## config.mk

```make
export PLATFORM = asap7
export DESIGN_NAME = tomasulo_rs
export DESIGN_NICKNAME = d
export VERILOG_FILES = /design/src/rtl/tomasulo_rs.sv
export SDC_FILE = /design/constraint.sdc
export NUM_CORES = 1
export LEC_CHECK = 0
export BUFFER_PORTS_ARGS = -buffer_cell BUFx2_ASAP7_75t_R
export CAP_MARGIN = 5
export CORE_MARGIN = 2
export CORE_UTILIZATION = 45
export CORNER = BC
export CTS_CLUSTER_SIZE = 10
export DETAILED_ROUTE_END_ITERATION = 12
export PLACE_DENSITY = 0.67
export SLEW_MARGIN = 40
export SYNTH_ARGS = -nofsm -noshare
export SYNTH_HDL_FRONTEND = slang
export SYNTH_SLANG_ARGS = --single-unit
```

## constraint.sdc

```tcl
# times in ps, capacitances in fF
create_clock -name clk1 -period 435 [get_ports clk1]
set_clock_uncertainty 20 [all_clocks]
set_input_delay 43.5 -clock clk1 [delete_from_list [all_inputs] [get_ports clk1]]
set_output_delay 43.5 -clock clk1 [all_outputs]
set_load 1 [all_outputs]
```

## src/rtl/tomasulo_rs.sv

```systemverilog
// Reservation station: holds issued ops, snoops the CDB, dispatches oldest ready entry to one FU.
// Ready/bypassed issue dispatches the next cycle; a dispatch held by fu_ready low stays locked.
module tomasulo_rs #(
  parameter int DATA_W  = 16,
  parameter int TAG_W   = 4,
  parameter int DEPTH   = 4,
  parameter int OP_W    = 2,
  parameter int RS_BASE = 0
) (
  input  logic                   clk1,
  input  logic                   rst_n,
  input  logic                   flush,
  input  logic                   issue_valid,
  output logic                   issue_ready,
  input  logic [OP_W-1:0]        issue_op,
  input  logic                   issue_j_pend,
  input  logic                   issue_k_pend,
  input  logic [DATA_W-1:0]      issue_vj,
  input  logic [DATA_W-1:0]      issue_vk,
  input  logic [TAG_W-1:0]       issue_qj,
  input  logic [TAG_W-1:0]       issue_qk,
  output logic [TAG_W-1:0]       issue_tag,
  input  logic                   cdb_valid,
  input  logic [TAG_W-1:0]       cdb_tag,
  input  logic [DATA_W-1:0]      cdb_data,
  output logic                   fu_valid,
  input  logic                   fu_ready,
  output logic [OP_W-1:0]        fu_op,
  output logic [DATA_W-1:0]      fu_a,
  output logic [DATA_W-1:0]      fu_b,
  output logic [TAG_W-1:0]       fu_tag,
  output logic [$clog2(DEPTH):0] count
);

  localparam int IDX_W = $clog2(DEPTH);
  localparam int CNT_W = IDX_W + 1;
  localparam logic [TAG_W-1:0] BASE_TAG = TAG_W'(RS_BASE);

  logic [DEPTH-1:0]  busy, j_pend, k_pend;
  logic [OP_W-1:0]   op_q [DEPTH];
  logic [DATA_W-1:0] vj_q [DEPTH];
  logic [DATA_W-1:0] vk_q [DEPTH];
  logic [TAG_W-1:0]  qj_q [DEPTH];
  logic [TAG_W-1:0]  qk_q [DEPTH];
  // Age = number of busy entries issued before this one; always 0..count-1 and unique.
  logic [IDX_W-1:0]  age  [DEPTH];
  logic              lock_vld;
  logic [IDX_W-1:0]  lock_idx;

  logic              free_vld, rdy_vld, sel_vld;
  logic [IDX_W-1:0]  free_idx, rdy_idx, sel_idx, best_age, disp_age, new_age;
  logic              do_issue, do_disp, byp_j, byp_k;

  always_comb begin
    free_vld = 1'b0;
    free_idx = '0;
    for (int i = DEPTH - 1; i >= 0; i--) begin
      if (!busy[i]) begin
        free_vld = 1'b1;
        free_idx = IDX_W'(i);
      end
    end
  end

  always_comb begin
    rdy_vld  = 1'b0;
    rdy_idx  = '0;
    best_age = '1;
    for (int i = 0; i < DEPTH; i++) begin
      if (busy[i] && !j_pend[i] && !k_pend[i] && (!rdy_vld || age[i] < best_age)) begin
        rdy_vld  = 1'b1;
        rdy_idx  = IDX_W'(i);
        best_age = age[i];
      end
    end
  end

  assign sel_vld     = lock_vld | rdy_vld;
  assign sel_idx     = lock_vld ? lock_idx : rdy_idx;
  assign fu_valid    = sel_vld && !flush;
  assign fu_op       = sel_vld ? op_q[sel_idx] : '0;
  assign fu_a        = sel_vld ? vj_q[sel_idx] : '0;
  assign fu_b        = sel_vld ? vk_q[sel_idx] : '0;
  assign fu_tag      = sel_vld ? BASE_TAG + TAG_W'(sel_idx) : '0;

  assign issue_ready = free_vld && !flush;
  assign issue_tag   = BASE_TAG + TAG_W'(free_idx);
  assign do_issue    = issue_valid && issue_ready;
  assign do_disp     = fu_valid && fu_ready;
  assign disp_age    = age[sel_idx];
  // Issue only happens when not full, so count fits in an age after a same-cycle dispatch.
  assign new_age     = IDX_W'(count - CNT_W'(do_disp));
  assign byp_j       = cdb_valid && issue_j_pend && (issue_qj == cdb_tag);
  assign byp_k       = cdb_valid && issue_k_pend && (issue_qk == cdb_tag);

  always_ff @(posedge clk1 or negedge rst_n) begin
    if (!rst_n) begin
      busy     <= '0;
      j_pend   <= '0;
      k_pend   <= '0;
      lock_vld <= 1'b0;
      lock_idx <= '0;
      count    <= '0;
      for (int i = 0; i < DEPTH; i++) begin
        op_q[i] <= '0;
        vj_q[i] <= '0;
        vk_q[i] <= '0;
        qj_q[i] <= '0;
        qk_q[i] <= '0;
        age[i]  <= '0;
      end
    end else if (flush) begin
      busy     <= '0;
      lock_vld <= 1'b0;
      count    <= '0;
    end else begin
      count <= count + CNT_W'(do_issue) - CNT_W'(do_disp);
      if (do_disp) begin
        lock_vld <= 1'b0;
      end else if (fu_valid) begin
        lock_vld <= 1'b1;
        lock_idx <= sel_idx;
      end
      for (int i = 0; i < DEPTH; i++) begin
        if (busy[i]) begin
          if (cdb_valid && j_pend[i] && (qj_q[i] == cdb_tag)) begin
            vj_q[i]   <= cdb_data;
            j_pend[i] <= 1'b0;
          end
          if (cdb_valid && k_pend[i] && (qk_q[i] == cdb_tag)) begin
            vk_q[i]   <= cdb_data;
            k_pend[i] <= 1'b0;
          end
          if (do_disp && (sel_idx == IDX_W'(i))) begin
            busy[i] <= 1'b0;
          end else if (do_disp && (age[i] > disp_age)) begin
            age[i] <= age[i] - IDX_W'(1);
          end
        end else if (do_issue && (free_idx == IDX_W'(i))) begin
          busy[i]   <= 1'b1;
          op_q[i]   <= issue_op;
          vj_q[i]   <= byp_j ? cdb_data : issue_vj;
          vk_q[i]   <= byp_k ? cdb_data : issue_vk;
          qj_q[i]   <= issue_qj;
          qk_q[i]   <= issue_qk;
          j_pend[i] <= issue_j_pend && !byp_j;
          k_pend[i] <= issue_k_pend && !byp_k;
          age[i]    <= new_age;
        end
      end
    end
  end

endmodule
```

; Word level (Yosys, flattened, before mapping)
; Index checks and enable logic that the tools add are counted.
[classes]
bitwise = 8
addsub = 7
reduce_logical = 90
muxes = 118
eq_ne = 32
magnitude_cmp = 8
[ops]
columns = cell, count
row1 = 16-bit 2-to-1 mux, 32
row2 = 16-bit binary-select mux with 2-bit select, 2
row3 = 2-bit 2-to-1 mux, 32
row4 = 1-bit logical AND, 49
row5 = 1-bit 2-to-1 mux, 48
row6 = 4-bit equality test, 10
row7 = 3-bit AND reduction, 13
row8 = "2-bit by 1-bit != test with 1-bit output, second input constant", 12
row9 = 4-bit AND reduction, 4
row10 = 1-bit zero test, 14
row11 = 2-bit binary-select mux with 2-bit select, 2
row12 = "2-bit equality test, second input constant", 4
row13 = 2-bit greater-than comparator, 4
row14 = "2-bit != test, second input constant", 4
row15 = 2-bit nonzero test, 4
row16 = "2-bit by 1-bit subtractor with 2-bit output, second input constant", 4
row17 = 2-bit less-than comparator, 3
row18 = 1-bit inverter, 6
row19 = "2-bit by 1-bit equality test with 1-bit output, second input constant", 2
row20 = 2-bit zero test, 2
row21 = 4-bit 2-to-1 mux, 1
row22 = 3-bit by 1-bit adder with 3-bit output, 1
row23 = "3-bit >= comparator, second input constant", 1
row24 = 1-bit logical OR, 3
row25 = other kinds (6), 6
[word_totals]
input_bits = 70
ff_bits = 194

; Logic depth before layout (Yosys ltp)
; Gate-level depths: netlist (run 1).
[depth]
ltp_word = 26
ltp_mapped = 15
mapped_depth_nobuf = 13

; Worst setup path before layout (run 1)
; No wires, ideal clock.
[synth_path]
kind = register to register
startpoint = register j_pend[1]
endpoint = register count[2]
setup_ps = 14.6
n_path_buf = 1
t_required_ps = 400.4
path_slack_ps = 47.8
arrival_ps = 352.5
stages_incl_launch_ff = 15
cell_sequence = DFFASRHQNx1 -> NAND2x2 -> OA33x2 -> AO221x1 -> AO22x1 -> NAND2x1 -> AND5x1 -> OR3x1 -> BUFx2 -> XNOR2x2 -> OR2x2 -> FAx1 -> XNOR2x2 -> XNOR2x2 -> AND2x2
[synth_between]
elab_chain_len = 18
[synth_lines]
columns = item, line_no
row1 = from (decl), 39  ; logic [DEPTH-1:0] busy, j_pend, k_pend;
row2 = "from (signal, indexed assignment)", 146  ; j_pend[i] <= issue_j_pend && !byp_j;
row3 = 1-bit zero test *, 70  ; if (busy[i] && !j_pend[i] && !k_pend[i] && (!rdy_vld || age[i] < best_age)) begin
row4 = 1-bit logical AND * (3 in series), 70
row5 = 2-bit 2-to-1 mux / 1-bit 2-to-1 mux (equally long branches), 70
row6 = 2-bit less-than comparator / 1-bit zero test (equally long branches), 70
row7 = 1-bit logical OR, 70
row8 = 1-bit logical AND, 70
row9 = 2-bit 2-to-1 mux / 1-bit 2-to-1 mux (equally long branches), 70
row10 = 2-bit less-than comparator / 1-bit zero test (equally long branches), 70
row11 = 1-bit logical OR, 70
row12 = 1-bit logical AND, 70
row13 = 1-bit 2-to-1 mux *, 70
row14 = 1-bit OR *, 78  ; assign sel_vld = lock_vld | rdy_vld;
row15 = 1-bit logical AND *, 80  ; assign fu_valid = sel_vld && !flush;
row16 = 1-bit logical AND *, 89  ; assign do_disp = fu_valid && fu_ready;
row17 = 3-bit by 1-bit subtractor with 3-bit output *, 117  ; count <= count + CNT_W'(do_issue) - CNT_W'(do_disp);
row18 = 3-bit 2-to-1 mux *, 112  ; end else if (flush) begin
row19 = to (signal assigned), 117
row20 = to (decl), 32  ; output logic [$clog2(DEPTH):0] count
; Every way passes the cells marked *; elsewhere a longest branch is shown, timed or not.
; A chain may end at the register's enable or synchronous reset.

; Worst setup path in the final report (run 1)
[layout_path]
startpoint = register k_pend[0]
endpoint = output port fu_b[5]
[layout_between]
elab_chain_len = 21
[layout_lines]
columns = item, line_no
row1 = from (decl), 39
row2 = "from (signal, indexed assignment)", 147  ; k_pend[i] <= issue_k_pend && !byp_k;
row3 = 1-bit zero test *, 70
row4 = 1-bit logical AND *, 70
row5 = 2-bit 2-to-1 mux / 1-bit 2-to-1 mux (equally long branches), 70
row6 = 2-bit less-than comparator / 1-bit zero test (equally long branches), 70
row7 = 1-bit logical OR, 70
row8 = 1-bit logical AND, 70
row9 = 2-bit 2-to-1 mux / 1-bit 2-to-1 mux (equally long branches), 70
row10 = 2-bit less-than comparator / 1-bit zero test (equally long branches), 70
row11 = [4 not listed], --
row12 = 1-bit logical OR, 70
row13 = 1-bit logical AND, 70
row14 = 2-bit 2-to-1 mux, 70
row15 = 2-bit 2-to-1 mux, 79  ; assign sel_idx = lock_vld ? lock_idx : rdy_idx;
row16 = 2-bit inverter with 3-bit output (implied by the code), 83  ; assign fu_b = sel_vld ? vk_q[sel_idx] : '0;
row17 = 16-bit binary-select mux with 2-bit select, 83
row18 = 16-bit 2-to-1 mux (implied by the code) (2 in series), 83
row19 = 16-bit 2-to-1 mux *, 83
row20 = to (decl), 30  ; output logic [DATA_W-1:0] fu_b,
; Every way passes the cells marked *; elsewhere a longest branch is shown, timed or not. The select of a mux whose other input is x is not followed.

==> run_results.csv, run 1 <==
group,metric,value,unit
routing,route.detailed.drc,0,
run_status,status,"finished, violations left",
clock_network,cts_root_buffer,"BUFx4",
clock_network,cts_tree,"done",
routing,wl_m2,1640,microns
power,p_sw_share,34.3,%
power,switching_power,824,uW
power,ir_drop,3.36,mV
critical_path,slowest_stage,"DFFASRHQNx1",
synthesis,synthTopCellsByArea,"DFFASRHQNx1 (42%), NAND2x1 (9.3%), OA211x2 (9.0%), AOI21x1 (8.7%), BUFx2 (4.3%)",
synthesis,yosysWarnings,1,
clock_network,clk_latency,66,ps
die,rows,72,
final_layout,final_cell_area,210,sq um
clock_network,cts-htree-levels,4,
clock_network,path_clk_slew,15,ps
power,p_int,1580,uW
sta,clock.fmax,2330,MHz
synthesis,yosysUniqueCellTypes,47,
grt,grt_pass1_vias,12039,
synthesis,synth.avg_cell_area,0.146,sq um
place,port_buffers,112,
grt,grt_usage,9.61,%
sta,rsz0062_at_grt,"true",
clock_network,cts_buffers,17,
routing,wl_m3,2290,microns
flow_run,maxCapViolations,0,
synthesis,synth.top_cell.area_share,41.9,%
run_status,violations,"hold timing",
die,die_area,564,sq um
synthesis,ys_seq_elements,194,
synthesis,synthArstFlopShare,100,%
power,powerDensity,11400,nW/um^2
sta,worst_slack,5.53,ps
routing,vias_per_cell,7.87,
routing,final_antenna_net_count,0,
critical_path,crit_start,"k_pend[0]$_DFFE_PN0P_",
grt,grt_pass1_wl,6880,microns
routing,first_pass_iters,4,
critical_path,endpoint_kind,"output pin",
critical_path,crit_chain,"NAND2x1 -> BUFx6f -> NOR2x1 -> AO221x1 -> OA21x2 -> AOI21x1 -> BUFx3 -> AND5x1 -> BUFx12 -> BUFx12f -> NOR2x2 -> BUFx2",
critical_path,cp.arrival,366,ps
routing,wl_m4,533,microns
die,start_util,45.9,%
place,pre_cts_ws,48.1,ps
sta,min_period,429,ps
grt,overflow,0,
die,die_h,23.8,microns
routing,wl_per_cell,2.64,microns
die,coreArea,382,sq um
place,place_congestion,0.593,
hold_path,hold_class,"in2async",
synthesis,synth_top_cell_by_area,"DFFASRHQNx1",
grt,grt_max_degree,70,
routing,drt-total-wl,4620,microns
sta,finalCritPeriodShare,98.7,%
sta,hold_viol,1,
synthesis,synth-seq-area-share,41.9,%
clock_network,cts.path.max_buffers,2,
place,postPlaceCellArea,191,sq um
synthesis,synthCells,1205,
synthesis,synth.cell_area,176,sq um
final_layout,antennaDiodeCount,0,
synthesis,ys.flop_type,"DFFASRHQNx1",
die,ios,117,
final_layout,syn_to_final_growth,19.7,%
sta,setup_viol,0,
critical_path,cp-start-kind,"flip-flop",
critical_path,cpPeakStageDelay,51,ps
routing,via_count,13790,
place,place_hpwl,3000,microns
critical_path,path_delay_family,"buffers and inverters",
critical_path,reg2reg_from,"k_pend[0]$_DFFE_PN0P_",
sta,max_slew_margin,45.2,%
power,seq_power_share,41.4,%
final_layout,fin_nets,1666,
critical_path,crit_fanout,13,
sta,tightest_slew,175,ps
power,pwr-share-clk,23.1,%
critical_path,worstPathRequired,372,ps
final_layout,drive_above_1_share,41.2,%
final_layout,fillers,2022,
sta,drv_slew,0,
sta,whs,-2.43,ps
routing,dr.first_iter.drc_count,435,
critical_path,path_class,"reg2out",
power,p_leak,0.118,uW
power,power_frac_comb,35.5,%
clock_network,cts_sinks,194,
sta,setup_tns,0,ps
critical_path,crit_buf_inv,5,
die,die_x,23.8,microns
[cell usage after synthesis (2+ instances only)]
| master | count |
|---|---|
| AOI22x1 | 3 |
| AO31x2 | 2 |
| AO32x1 | 6 |
| OR4x1 | 8 |
| AND4x1 | 6 |
| NOR2x1 | 63 |
| XOR2x2 | 28 |
| AO21x1 | 47 |
| AND3x1 | 19 |
| OA211x2 | 135 |
| AO211x2 | 3 |
| AO221x1 | 2 |
| OR2x2 | 8 |
| AND2x2 | 24 |
| INVx1 | 64 |
| AND5x1 | 6 |
| BUFx4f | 3 |
| OA33x2 | 2 |
| INVx2 | 2 |
| OR3x1 | 14 |
| OA22x2 | 3 |
| OA21x2 | 64 |
| OR5x1 | 2 |
| XNOR2x2 | 8 |
| BUFx2 | 104 |
| AOI21x1 | 131 |
| OAI22x1 | 6 |
| OA222x2 | 36 |
| OAI21x1 | 5 |
| AO22x1 | 3 |
| DFFASRHQNx1 | 194 |
| NAND2x1 | 187 |
| AOI211x1 | 2 |
| AO33x2 | 2 |
[worst reg2reg max path: cells and delay by family (launching register included)]
family	cells	stage delay, ps
xor+xnor	3	76
fa+ha+maj	1	17
buf+inv	2	37
compound gates	3	61
flops	1	51
simple gates	6	122
[sequential cells by signal, summed over array words and instances, names as in the netlist]
name,count
age,8
busy,4
count,3
j_pend,4
k_pend,4
lock_idx,2
lock_vld,1
op_q,8
qj_q,16
qk_q,16
vj_q,64
vk_q,64
[path summary, 6_finish.rpt]
kind | endpoint | slack (ps) | cells past startpoint
min in group clk1 | vj_q[12]$_DFFE_PN0P_ | 2 | 5
setup / recovery | fu_b[5] | 6 | 12
max in group asynchronous | vk_q[4]$_DFFE_PN0P_ | 280 | 4
hold / removal | vj_q[24]$_DFFE_PN0P_ | -2 | 3
hold reg to reg | vk_q[5]$_DFFE_PN0P_ | 19 | 1
setup reg to reg | count[2]$_DFF_PN0_ | 36 | 15
[what timing repair did]
item | 4_1_cts | 5_1_grt
pin swaps | 2 | 33
hold endpoints to repair | 254 | 3
setup buffers | 13 | 20
setup endpoints to repair | 34 | 34
hold buffers | 107 | 2
resized for setup | 1 | 37
gates cloned | 0 | 2
[kinds of logic (layout without fill, tap and decap cells)]
family / after synthesis / after routing / synth area share, %
AOI/OAI and AO/OA: 455 / 455 / 30.9
xor gates and xnor gates: 36 / 36 / 3.29
and+or+nand+nor: 341 / 341 / 17.4
adders and majority gates: 2 / 2 / 0.191
DFF: 194 / 194 / 41.9
other: 2 / 198 / 0.0498
buffers and inverters: 175 / 382 / 6.28
[metal layers]
layer	up-vias	track usage, %	part of all wire [%]
M1	4868	-	-
M2	7821	22.2	35
M3	983	19.5	50
M4	118	2.47	12
M5	0	2.69	3.5
M6	0	0	0
M7	-	0	0
[layout make-up]
class	instances	area, sq um	share of cell area, %
multi-input cells	834	92.1	43.9
flip-flops and latches	194	73.5	35.0
repair buffers	283	22.7	10.8
tie cells	198	8.66	4.12
well taps	144	4.20	2.00
clock buffers	20	4.01	1.91
inverters	67	3.00	1.43
clock inverters	12	1.78	0.847
[stage by stage]
step	util (%)	power, uW	instances
final	55.0	2400	1752
after global routing	55.0	2470	1752
after CTS	53.9	2350	1728
after detailed placement	50.0	1760	1576
after global placement	50.0	1750	1576
after floorplan	-	1620	1401
[power by group through the flow]
stage / combinational (uW) / clock, uW / sequential (uW)
CTS: 796 / 557 / 993
finish: 852 / 555 / 994
global placement: 739 / 0 / 1010
floorplan: 622 / 0 / 993
detailed placement: 743 / 0 / 1020
global route: 890 / 575 / 1000
[cells in the final DEF, fill, tap and decap left out, types with 5 or more instances in the layout]
| cell type | Yosys | layout |
|---|---|---|
| AND5x1 | 6 | 6 |
| OR4x1 | 8 | 8 |
| AO21x1 | 47 | 45 |
| OAI22x1 | 6 | 6 |
| OAI21x1 | 5 | 5 |
| XOR2x2 | 28 | 28 |
| BUFx2 | 104 | 219 |
| BUFx10 | 0 | 17 |
| AOI21x1 | 131 | 131 |
| AND3x1 | 19 | 19 |
| BUFx6f | 0 | 5 |
| NOR2x1 | 63 | 43 |
| NOR2x2 | 1 | 21 |
| BUFx3 | 1 | 51 |
| XNOR2x2 | 8 | 8 |
| DFFASRHQNx1 | 194 | 194 |
| INVx1 | 64 | 64 |
| OR3x1 | 14 | 14 |
| AND2x2 | 24 | 24 |
| TIEHIx1 | 1 | 194 |
| OA222x2 | 36 | 36 |
| OR2x2 | 8 | 8 |
| AND4x1 | 6 | 6 |
| NAND2x1 | 187 | 186 |
| OA21x2 | 64 | 64 |
| OA211x2 | 135 | 135 |
| AO32x1 | 6 | 6 |
No activity file was read; power rests on OpenSTA's default activity.
==> run 2: changes to the inputs <==
ABC_AREA = 1   (was not set)
CTS_BUF_LIST = BUFx16f_ASAP7_75t_R   (was not set)
==> run_results.csv, run 2 <==
group,metric,value,unit
sta,worst_slack,-42.2,ps
synthesis,synth_most_common_cell,"AO21x1",
die,rows,74,
sta,finalCritPeriodShare,110,%
synthesis,yosysUniqueCellTypes,33,
die,coreArea,406,sq um
synthesis,synth_top_cell_by_area,"DFFASRHQNx1",
clock_network,clk_latency,56,ps
final_layout,layout_commonest_cell,"AO21x1",
critical_path,rr_worst_depth,23,
hold_path,hold_class,"in2reg",
power,p_leak,0.119,uW
clock_network,cts_buffers,17,
critical_path,endpoint_kind,"output pin",
routing,final_antenna_net_count,0,
sta,setup_viol,34,
synthesis,synth-seq-area-share,39.3,%
die,die_h,24.4,microns
synthesis,synth.cell_area,187,sq um
run_status,status,"finished, violations left",
critical_path,cp-start-kind,"flip-flop",
final_layout,syn_to_final_growth,20.0,%
grt,grt.busiest_layer,"M2",
clock_network,cts_root_buffer,"BUFx16f",
place,place_hpwl,3640,microns
final_layout,fin_nets,1776,
critical_path,crit_fanout,8,
grt,m2_usage,22.3,%
synthesis,synthTopCellsByArea,"DFFASRHQNx1 (39%), AO21x1 (10%), NOR2x1 (9.7%), OA21x2 (5.7%), AOI22x1 (5.3%)",
die,start_util,46.1,%
grt,grt_pass1_vias,12737,
clock_network,cts_sinks,194,
final_layout,drive_above_1_share,27.5,%
sta,drv_slew,0,
synthesis,synthCells,1342,
synthesis,synthArstFlopShare,100,%
sta,max_slew_margin,47.2,%
grt,grt_max_degree,73,
sta,rsz0062_at_grt,"true",
final_layout,top_regs,"vj_q x64, vk_q x64",
die,die_area,595,sq um
routing,first_pass_iters,4,
grt,overflow,0,
routing,route.detailed.drc,0,
sta,tightest_slew,169,ps
final_layout,antennaDiodeCount,0,
routing,dr.first_iter.drc_count,282,
die,die_x,24.4,microns
grt,grtUsagem3,22.2,%
die,ios,117,
routing,wl_per_cell,2.74,microns
place,place_congestion,0.598,
flow_run,maxCapViolations,0,
final_layout,fillers,2145,
synthesis,synth.avg_cell_area,0.139,sq um
synthesis,synth_common_cells,"AO21x1 (217), NOR2x1 (208), DFFASRHQNx1 (194)",
place,port_buffers,112,
routing,drt-total-wl,5110,microns
clock_network,cts.path.max_buffers,2,
sta,min_period,477,ps
routing,vias_per_cell,7.73,
grt,grt_usage,10.1,%
synthesis,ys_seq_elements,194,
critical_path,path_class,"reg2out",
power,powerDensity,15400,nW/um^2
synthesis,yosysWarnings,1,
synthesis,synth.top_cell.area_share,39.3,%
sta,hold_viol,0,
clock_network,cts_tree,"done",
run_status,violations,"setup timing",
critical_path,cp.arrival,414,ps
synthesis,ys.flop_type,"DFFASRHQNx1",
power,ir_drop,6.01,mV
critical_path,worstPathRequired,372,ps
sta,clock.fmax,2100,MHz
grt,grt_util_m4,2.16,%
power,p_total,3450,uW
sta,setup_tns,-1313,ps
critical_path,reg2reg_slack,11,ps
hold_path,hold_path_depth,3,
clock_network,path_clk_slew,12,ps
final_layout,final_cell_mix,"AO21x1 (217), NOR2x1 (205), DFFASRHQNx1 (194), TIEHIx1 (194), BUFx3 (111)",
routing,via_count,14419,
grt,grt_pass1_wl,7530,microns
clock_network,cts-htree-levels,4,
run 2: changes by cell type after synthesis, sizes merged, moves of 14 or more:
cell,change
NAND3,+21
OR3,-14
AOI21,-104
NAND2,-81
OAI21,+34
INV,+15
OA222,-36
OA211,-135
OAI22,+62
AOI22,+65
AO21,+169
NOR2,+147
OA21,+41
run 2: worst paths after layout:
check	to	start
max	fu_a[4]	j_pend[0]$_DFFE_PN0P_
min	k_pend[0]$_DFFE_PN0P_	issue_k_pend
max reg2reg	age[1]$_DFFE_PN0P_	j_pend[0]$_DFFE_PN0P_
min reg2reg	vj_q[34]$_DFFE_PN0P_	vj_q[34]$_DFFE_PN0P_
max in group asynchronous	vj_q[12]$_DFFE_PN0P_	rst_n
min in group asynchronous	vk_q[8]$_DFFE_PN0P_	rst_n
run 2: worst max-delay path: stages, from the launching register on:
cell         delay (ps)
DFFASRHQNx1          52
NAND2x2              20
NOR2x2               15
AOI22x1              21
OAI21x1              15
AOI21x1              15
OAI21x1              16
AND2x2               22
NOR2x1                9
NAND2x1               8
AOI21x1              12
NOR2x1               13
AOI21x1              18
BUFx3                20
INVx3                 7
NOR2x2               10
INVx4                12
BUFx12f              17
OAI22x1              12
OA21x2               18
BUFx3                12
run 2: final cells by class:
class | count | area, sq um | share of cell area [%]
sequential | 194 | 73.5 | 32.8
multi-input combinational | 963 | 102 | 45.6
tie | 198 | 8.66 | 3.86
clock inverter | 15 | 3.02 | 1.34
timing repair buffer | 249 | 23.2 | 10.3
tap | 148 | 4.32 | 1.92
clock buffer | 17 | 5.45 | 2.43
inverter | 82 | 3.88 | 1.73
run 2: per-stage QoR:
stage	util [%]	cells	setup WS, ps	instance area (sq um)	hold slack [ps]
after CTS	54.5	1838	-35.6	221	1.21
final	55.3	1866	-42.2	225	3.47
after global placement	51.0	1762	2.86	207	20.6
after detailed placement	51.2	1764	-3.66	208	21.1
after floorplan	-	1538	8.31	196	6.60
after global routing	55.3	1866	-55.8	225	0.216
run 2: what timing repair did:
| item | 4_1_cts | 5_1_grt |
|---|---|---|
| endpoints found under the hold margin | 72 | 35 |
| setup buffers | 22 | 15 |
| hold buffers | 17 | 13 |
| pin swaps | 47 | 32 |
| gates resized for setup | 49 | 19 |
| cloned | 3 | 0 |
| endpoints found under the setup margin | 40 | 45 |
run 2: cell families after synthesis:
| logic type | Yosys count | share of synthesized area [%] |
|---|---|---|
| AOI/OAI and AO/OA | 533 | 31.2 |
| and+or+nand+nor | 386 | 19.5 |
| DFF | 194 | 39.3 |
| buffers and inverters | 183 | 6.11 |
| xor gates and xnor gates | 43 | 3.69 |
| other | 2 | 0.0468 |
| adders and majority gates | 1 | 0.109 |
run 2: power breakdown:
group | switching (uW) | internal (uW) | total (uW)
combinational | 696 | 752 | 1450
clock | 328 | 389 | 717
sequential | 265 | 1020 | 1290
total | 1290 | 2160 | 3450
run 2: metal layers:
metal  share of wire (%)  wire, microns
M7                     0              0
M6                 0.020              1
M5                   3.1            158
M4                   9.7            494
M3                    52           2670
M2                    35           1790
